### src/rtl/gpio_input_irq_pio_if.sv
// Avalon-MM slave bus bundle for gpio_input_irq_pio.
// Latency: n/a (wiring only).
// Backpressure: none; the bus has no waitrequest.
//
// Signals:
//   address    - register select (0 DATA, 1 MASK, 2 EDGE, 3 POL)
//   chipselect - slave select
//   write_n    - active-low write strobe
//   writedata  - write data
//   readdata   - registered read data, driven by the slave
interface gpio_input_irq_pio_if;
  logic [1:0]  address;
  logic        chipselect;
  logic        write_n;
  logic [31:0] writedata;
  logic [31:0] readdata;

  modport master (
    output address,
    output chipselect,
    output write_n,
    output writedata,
    input  readdata
  );

  modport slave (
    input  address,
    input  chipselect,
    input  write_n,
    input  writedata,
    output readdata
  );
endinterface

### src/rtl/gpio_input_irq_pio.sv
// Parametrised Avalon-MM input PIO with synchroniser, edge capture and level irq.
// Latency: readdata 1 cycle after address; in_port change reaches DATA/EDGE 2 edges
//          after sampling (plus DEBOUNCE_CYCLES when GPIO_INPUT_IRQ_PIO_DEBOUNCE_EN is defined).
// Backpressure: none; every read and write completes in one cycle.
//
// Ports:
//   clk, reset_n - clock and asynchronous active-low reset
//   bus          - Avalon-MM slave (address, chipselect, write_n, writedata, readdata)
//   in_port      - WIDTH asynchronous external inputs
//   irq          - level interrupt, OR of (EDGE & MASK)
// Optional feature macro: GPIO_INPUT_IRQ_PIO_DEBOUNCE_EN enables the per-bit debouncer.
module gpio_input_irq_pio #(
  parameter int WIDTH           = 6,
  parameter int DEBOUNCE_CYCLES = 16
) (
  input  logic                  clk,
  input  logic                  reset_n,
  gpio_input_irq_pio_if.slave   bus,
  input  logic [WIDTH-1:0]      in_port,
  output logic                  irq
);

  localparam logic [1:0] ADDR_DATA = 2'd0;
  localparam logic [1:0] ADDR_MASK = 2'd1;
  localparam logic [1:0] ADDR_EDGE = 2'd2;
  localparam logic [1:0] ADDR_POL  = 2'd3;

  logic [WIDTH-1:0] sync1_q, sync1_d;
  logic [WIDTH-1:0] sync2_q, sync2_d;
  logic [WIDTH-1:0] prev_q, prev_d;
  logic [WIDTH-1:0] mask_q, mask_d;
  logic [WIDTH-1:0] edge_q, edge_d;
  logic [WIDTH-1:0] pol_q, pol_d;
  logic [31:0]      readdata_q, readdata_d;

  logic [WIDTH-1:0] filt;
  logic [WIDTH-1:0] edge_evt;
  logic [WIDTH-1:0] edge_clr;
  logic [WIDTH-1:0] wdat;
  logic             wr_en;

  // Upper writedata bits are ignored by design; DEBOUNCE_CYCLES is only
  // consumed by the debouncer build.
  logic unused_ok;
  assign unused_ok = ^{bus.writedata, 16'(DEBOUNCE_CYCLES)};

`ifdef GPIO_INPUT_IRQ_PIO_DEBOUNCE_EN
  localparam int               CNT_W    = $clog2(DEBOUNCE_CYCLES + 1);
  // filt flips on the DEBOUNCE_CYCLES-th consecutive differing cycle, so the
  // accepted value lands exactly DEBOUNCE_CYCLES cycles after sync2 changed.
  localparam logic [CNT_W-1:0] CNT_LAST = CNT_W'(DEBOUNCE_CYCLES - 1);

  logic [WIDTH-1:0] filt_q, filt_d;
  logic [CNT_W-1:0] cnt_q [WIDTH];
  logic [CNT_W-1:0] cnt_d [WIDTH];

  always_comb begin
    filt_d = filt_q;
    for (int i = 0; i < WIDTH; i++) begin
      cnt_d[i] = '0;
      if (sync2_q[i] != filt_q[i]) begin
        if (cnt_q[i] == CNT_LAST) begin
          filt_d[i] = sync2_q[i];
        end else begin
          cnt_d[i] = cnt_q[i] + 1'b1;
        end
      end
    end
  end

  always_ff @(posedge clk or negedge reset_n) begin
    if (!reset_n) begin
      filt_q <= '0;
      for (int i = 0; i < WIDTH; i++) begin
        cnt_q[i] <= '0;
      end
    end else begin
      filt_q <= filt_d;
      for (int i = 0; i < WIDTH; i++) begin
        cnt_q[i] <= cnt_d[i];
      end
    end
  end

  assign filt = filt_q;
`else
  assign filt = sync2_q;
`endif

  always_comb begin
    wr_en   = bus.chipselect & ~bus.write_n;
    wdat    = bus.writedata[WIDTH-1:0];
    sync1_d = in_port;
    sync2_d = sync1_q;
    prev_d  = filt;

    // Per-bit polarity picks which transition of filt counts as an event.
    edge_evt = (~pol_q & filt & ~prev_q) | (pol_q & ~filt & prev_q);

    mask_d   = mask_q;
    pol_d    = pol_q;
    edge_clr = '0;
    if (wr_en) begin
      case (bus.address)
        ADDR_MASK: mask_d   = wdat;
        ADDR_EDGE: edge_clr = wdat;
        ADDR_POL:  pol_d    = wdat;
        default:   ;
      endcase
    end

    // Clear first, then OR the new events so a same-cycle set survives W1C.
    edge_d = (edge_q & ~edge_clr) | edge_evt;

    readdata_d = '0;
    case (bus.address)
      ADDR_DATA: readdata_d[WIDTH-1:0] = filt;
      ADDR_MASK: readdata_d[WIDTH-1:0] = mask_q;
      ADDR_EDGE: readdata_d[WIDTH-1:0] = edge_q;
      ADDR_POL:  readdata_d[WIDTH-1:0] = pol_q;
      default:   readdata_d            = '0;
    endcase
  end

  always_ff @(posedge clk or negedge reset_n) begin
    if (!reset_n) begin
      sync1_q    <= '0;
      sync2_q    <= '0;
      prev_q     <= '0;
      mask_q     <= '0;
      edge_q     <= '0;
      pol_q      <= '0;
      readdata_q <= '0;
    end else begin
      sync1_q    <= sync1_d;
      sync2_q    <= sync2_d;
      prev_q     <= prev_d;
      mask_q     <= mask_d;
      edge_q     <= edge_d;
      pol_q      <= pol_d;
      readdata_q <= readdata_d;
    end
  end

  assign bus.readdata = readdata_q;
  assign irq          = |(edge_q & mask_q);

endmodule

### src/flat_wrapper.sv
// flat-port wrapper written by rule: the top's interface ports become plain ports
module gpio_input_irq_pio_flat 
#(
  parameter int WIDTH           = 6,
  parameter int DEBOUNCE_CYCLES = 16
)
  (clk, reset_n, in_port, irq, bus_address, bus_chipselect, bus_write_n, bus_writedata, bus_readdata);
  gpio_input_irq_pio_if bus_i ();
  input  logic clk;
  input  logic reset_n;
  input  logic [WIDTH-1:0] in_port;
  output logic irq;
  input wire logic [$bits(bus_i.address)-1:0] bus_address;
  input wire logic [$bits(bus_i.chipselect)-1:0] bus_chipselect;
  input wire logic [$bits(bus_i.write_n)-1:0] bus_write_n;
  input wire logic [$bits(bus_i.writedata)-1:0] bus_writedata;
  output wire logic [$bits(bus_i.readdata)-1:0] bus_readdata;
  assign bus_i.address = bus_address;
  assign bus_i.chipselect = bus_chipselect;
  assign bus_i.write_n = bus_write_n;
  assign bus_i.writedata = bus_writedata;
  assign bus_readdata = bus_i.readdata;
  gpio_input_irq_pio #(.WIDTH(WIDTH), .DEBOUNCE_CYCLES(DEBOUNCE_CYCLES)) u_core (.clk(clk), .reset_n(reset_n), .bus(bus_i), .in_port(in_port), .irq(irq));
endmodule
### config.mk
export PLATFORM = ihp-sg13g2
export DESIGN_NAME = gpio_input_irq_pio_flat
export DESIGN_NICKNAME = d
export VERILOG_FILES = /design/src/rtl/gpio_input_irq_pio_if.sv /design/src/rtl/gpio_input_irq_pio.sv /design/src/flat_wrapper.sv
export SDC_FILE = /design/constraint.sdc
export NUM_CORES = 1
export LEC_CHECK = 0
export ABC_AREA = 0
export BUFFER_PORTS_ARGS = -buffer_cell sg13g2_buf_2
export CORE_ASPECT_RATIO = 0.7
export CORE_MARGIN = 17
export CORE_UTILIZATION = 50
export CTS_BUF_LIST = sg13g2_buf_2 sg13g2_buf_4 sg13g2_buf_8
export DETAILED_ROUTE_END_ITERATION = 10
export PLACE_DENSITY_LB_ADDON = 0.08
export SYNTH_ARGS = -nofsm -noshare
export SYNTH_HDL_FRONTEND = slang
export SYNTH_SLANG_ARGS = --single-unit
export TNS_END_PERCENT = 5
### constraint.sdc
create_clock -name clk -period 1.2 [get_ports clk]
set_clock_uncertainty 0.1 [all_clocks]
set_input_delay 0.18 -clock clk [delete_from_list [all_inputs] [get_ports clk]]
set_output_delay 0.18 -clock clk [all_outputs]
set_load 0.02 [all_outputs]
Word-level counts from Yosys, hierarchy flattened:

Index checks and enable logic that the tools add are counted.

* input port bits: 44
* word-level logic and storage cells: 31
* register bits after elaboration: 42
* output and inout port bits: 33

* reductions and logical operators: 4
* equality and inequality tests: 3
* bitwise operators: 14
* multiplexer cells: 3

Operator list (count)
* 6-bit bitwise AND: 6
* 6-bit inverter: 4
* 6-bit one-hot mux with 4 select lines: 1
* 6-bit two-way mux: 2
* 6-bit OR: 2
* 6-bit OR reduction: 1
* 2-bit == test, second input constant: 2
* 2-bit AND reduction: 2
* 2-bit by 1-bit == test with 1-bit output, second input constant: 1
* 2-bit zero test: 1
* 1-bit bitwise AND: 1
* 1-bit inverter: 1

Depth between registers and ports, before layout:

* word-level depth: 6
* mapped depth: 4
* mapped depth without buffers: 3

Worst setup path after synthesis:

OpenSTA, ideal clock, no wires.

* path kind: in2reg
* start: in bus_write_n
* end: reg u_core.pol_q[4]
* stages on the path: 4
* setup slack: 0.251 ns
* buffers on the path: 1
* library setup time: 0.122 ns
* arrival: 0.727 ns
* data required time: 0.978 ns
* path through: nand2b_1 > buf_4 > nor3_2 > mux2_1

* longest elaborated chain between the ends: 3

Ends and longest elaborated chain
* start, declared: RTL line flat_wrapper.sv:15 `input wire logic [$bits(bus_i.write_n)-1:0] bus_write_n;`
* 1-bit inverter: RTL line gpio_input_irq_pio.sv:91 `wr_en = bus.chipselect & ~bus.write_n;`
* 1-bit bitwise AND: RTL line gpio_input_irq_pio.sv:91
* 2-bit AND reduction (no source line)
* end signal, assigned: RTL line gpio_input_irq_pio.sv:140 `pol_q <= pol_d;`
* end, declared: RTL line gpio_input_irq_pio.sv:33 `logic [WIDTH-1:0] pol_q, pol_d;`

No other way between the ends.
A chain may end at the register's enable or synchronous reset.

Final worst setup path:

* start: reg u_core.mask_q[3]
* end: out irq

* longest elaborated chain between the ends: 2

Ends and longest elaborated chain
* start, declared: RTL line gpio_input_irq_pio.sv:31 `logic [WIDTH-1:0] mask_q, mask_d;`
* start signal, assigned: RTL line gpio_input_irq_pio.sv:138 `mask_q <= mask_d;`
* 6-bit bitwise AND: RTL line gpio_input_irq_pio.sv:146 `assign irq = |(edge_q & mask_q);`
* 6-bit OR reduction: RTL line gpio_input_irq_pio.sv:146
* end, declared: RTL line flat_wrapper.sv:12 `output logic irq;`

No other way between the ends.

==> parameters.txt <==
Parameter                              Value

Detailed routing
  DRC violations left ... 0
  Total routed wire length on the Metal2 layer ... between 2000 and 3000 um
  Routed wirelength normalized by instance count ... roughly 26 um
  Post-route antenna net violation count ... 0
  Vias after detailed routing ... about 1,000
  Detailed-router iteration count before antenna repair ... 3
  Highest metal layer used by the detailed router ... Metal4
  Via/cell ratio ... 5.30
  Metal4 routed WL ... between 10 and 15 um
  Routed Wire Length ... between 5000 and 6000 um
  Metal3 Wirelength ... 2350 um
  First DRT Iteration DRCs ... 46

Final layout
  Most frequent standard cell in the layout excluding fill and tap cells ... dfrbpq_1
  Reg area ... slightly above 0.002 mm^2
  Count of inserted antenna diode cells ... 0
  Final cell area excluding filler cells ... 0.00372 mm^2
  Top library cells by usage in the layout, fill and taps aside ... dfrbpq_1, tielo, buf_2
  Number of fill cells in the layout ... between 300 and 400
  Area growth from synthesis to final layout ... 16.4%
  Share of cells above drive strength 1 ... between 10% and 20%
  Area used by multi-input combinational logic ... just over 800 um^2
  Fin nets ... approximately 240

Clocking
  Clock buffer count from CTS ... 9
  Maximum level of the CTS H-tree ... 3
  Post-CTS setup buffer count ... 0
  Total clock sinks ... between 40 and 50
  Bufs on Longest Clock Path ... 2
  Latest clock arrival within the worst-skew pair ... 0.22 ns
  Cell at the root of the clock tree ... buf_4
  Clk slew on worst S/H paths ... 0.04 ns
  TritonCTS clock tree ... built
  # resized after CTS ... 0
  Hold-fix buffer count after cts ... 6

Timing
  Slew of the pin with the lowest slew margin ... approximately 0.26 ns
  Final setup TNS ... 0 ns
  Time the final worst path needs with I/O delays and setup ... ~1.1 ns
  Final Setup Violations ... 0
  Unrepaired setup endpoints after global routing ... no
  Number of slew-limit violations in the final report ... 0
  Relative slew slack ... roughly nine tenths
  Achievable clock frequency ... 948 MHz
  Final number of hold-violating endpoints ... 0
  Final cycle utilization of the critical path ... between 80 and 90%
  Max-fanout violation count ... 0

Synth
  Synth Register Bits ... 42
  Count of distinct cell types in the synthesized netlist ... 17
  Netlist area before placement ... approximately 0.0032 mm^2
  Syn Inst Count ... between 100 and 150
  Sequential area share after synthesis ... between 60% and 70%
  Syn. warnings ... 1
  Average cell area after synthesis ... about 23 um^2

Power
  Worst IR drop on VDD ... 0.00706 V
  Leakage power ... between 150 and 200 nW
  Power density cells ... approximately 800 mW/mm^2

Floorplanning
  Die H ... 101 um
  Initial Util ... a little over half
  I/O pin count ... just under 80
  Tapcells ... 0
  Area of the die ... approximately 0.013 mm^2
  Horizontal die dimension ... between 100 and 150 um
  Placement Rows ... 17
  Total core area ... ~0.0061 mm^2

Critical path
  Origin of the critical flop-to-flop path ... u_core.pol_q[0]
  Maximum net fanout on the critical path ... 3
  Arr. time, crit path ... 0.77 ns
  End of the worst register-to-register path ... u_core.edge_q[0]
  Worst r2r path cells ... 3
  Crit path from ... u_core.mask_q[3]
  Critical path required time ... 0.92 ns
  Critical path start-end classification ... reg2out
  Worst Setup EP ... irq
  Crit start category ... register
  Endpoint kind of the worst setup timing path ... primary output
  Reg-to-reg setup timing slack ... approximately 0.52 ns

Min path
  Class of the tightest hold or removal check ... in2reg

Job
  Maximum capacitance violations ... 0

Global route
  Global router's overall resource usage ... 5.61%
  Largest net degree at the start of global routing ... 9
  Vias in the first global route ... between 1,000 and 1,500
  Grt total ovfl ... 0
  Wire length of the first global-routing pass ... about 8000 um
  Antenna violations before repair ... 0

Placement
  Post-DP Area ... 0.00346 mm^2
  Placer's final routability congestion estimate ... about 0.56
  Final HPWL from detailed placement ... roughly 3800 um
  Port buffer count ... 24

Outcome
  Run status ... finished clean
final cells by class:
class / instances / share of cell area (%)
repair buffers: 44 / 11.3
flip-flops and latches: 42 / 55.3
inverters: 14 / 2.10
clock buffers: 9 / 3.51
multi-input cells: 56 / 21.8
clock inverters: 6 / 0.878
tie cells: 26 / 5.08
report_power, final:
part	switching, mW	total, mW	internal [mW]
combinational	0.158	0.325	0.168
clock	0.309	0.600	0.290
sequential	0.0704	2.12	2.05
registers in the layout, summed over array words and instances, names as in the netlist:
register,count
u_core.mask_q,6
u_core.bus.readdata,6
u_core.sync1_q,6
u_core.edge_q,6
u_core.filt,6
u_core.prev_q,6
u_core.pol_q,6
worst max-delay path: stages, from the launching register on:
cell and delay [ns]:
dfrbpq_1 0.20, a22oi_1 0.11, nand3_1 0.12, buf_2 0.12
how the worst min path moves through the flow:
stage	start	depth (start not counted)	slack [ns]	end
final	bus_writedata[0]	2	0.06	u_core.mask_q[0]
after global routing	bus_writedata[3]	2	0.04	u_core.mask_q[3]
after CTS	bus_writedata[0]	2	0.05	u_core.mask_q[0]
after detailed placement	u_core.sync1_q[1]	0	0.09	u_core.filt[1]
after global placement	u_core.sync1_q[2]	0	0.08	u_core.filt[2]
after floorplan	u_core.sync1_q[0]	0	0.08	u_core.filt[0]
per-layer routing:
metal | global-route usage (%) | vias to the layer above
Metal2 | 13.4 | 460
Metal1 | - | 578
Metal4 | 0 | 0
Metal5 | 0 | -
Metal3 | 9.34 | 6
kinds of logic (layout without fill, tap and decap cells):
logic type	Yosys count	in the layout	share of synthesized area (%)
multiplexers	18	18	14.0
buffers and inverters	43	73	10.0
AO/OA/AOI/OAI	15	15	4.76
flip-flops	42	42	64.4
AND/OR/NAND/NOR	23	23	6.64
other	1	26	0.227
synthesized netlist by cell type (all sizes together):
cell type / count / area (um^2)
a22oi: 9 / 97.6
buf: 29 / 241
dfrbpq: 42 / 2060
inv: 14 / 78.0
mux2: 12 / 218
mux4: 6 / 229
nand2b: 2 / 18.1
nand3: 1 / 9.07
nor2: 6 / 43.5
nor2b: 6 / 54.4
nor3: 8 / 87.1
o21ai: 6 / 54.4
tielo: 1 / 7.26
per-stage QoR:
step                power (mW)  setup slack [ns]  hold WS [ns]  utilization (%)  instances
floorplan                 2.35             0.251        0.0836                -        167
detailed placement        2.45            0.0351        0.0891             56.6        176
CTS                       3.06             0.129        0.0528             60.9        197
finish                    3.05             0.145        0.0614             60.9        197
global placement          2.44            0.0275        0.0844             56.6        176
global route              3.16            0.0762        0.0446             60.9        197
Note: power is estimated with default switching activity, not from simulation.
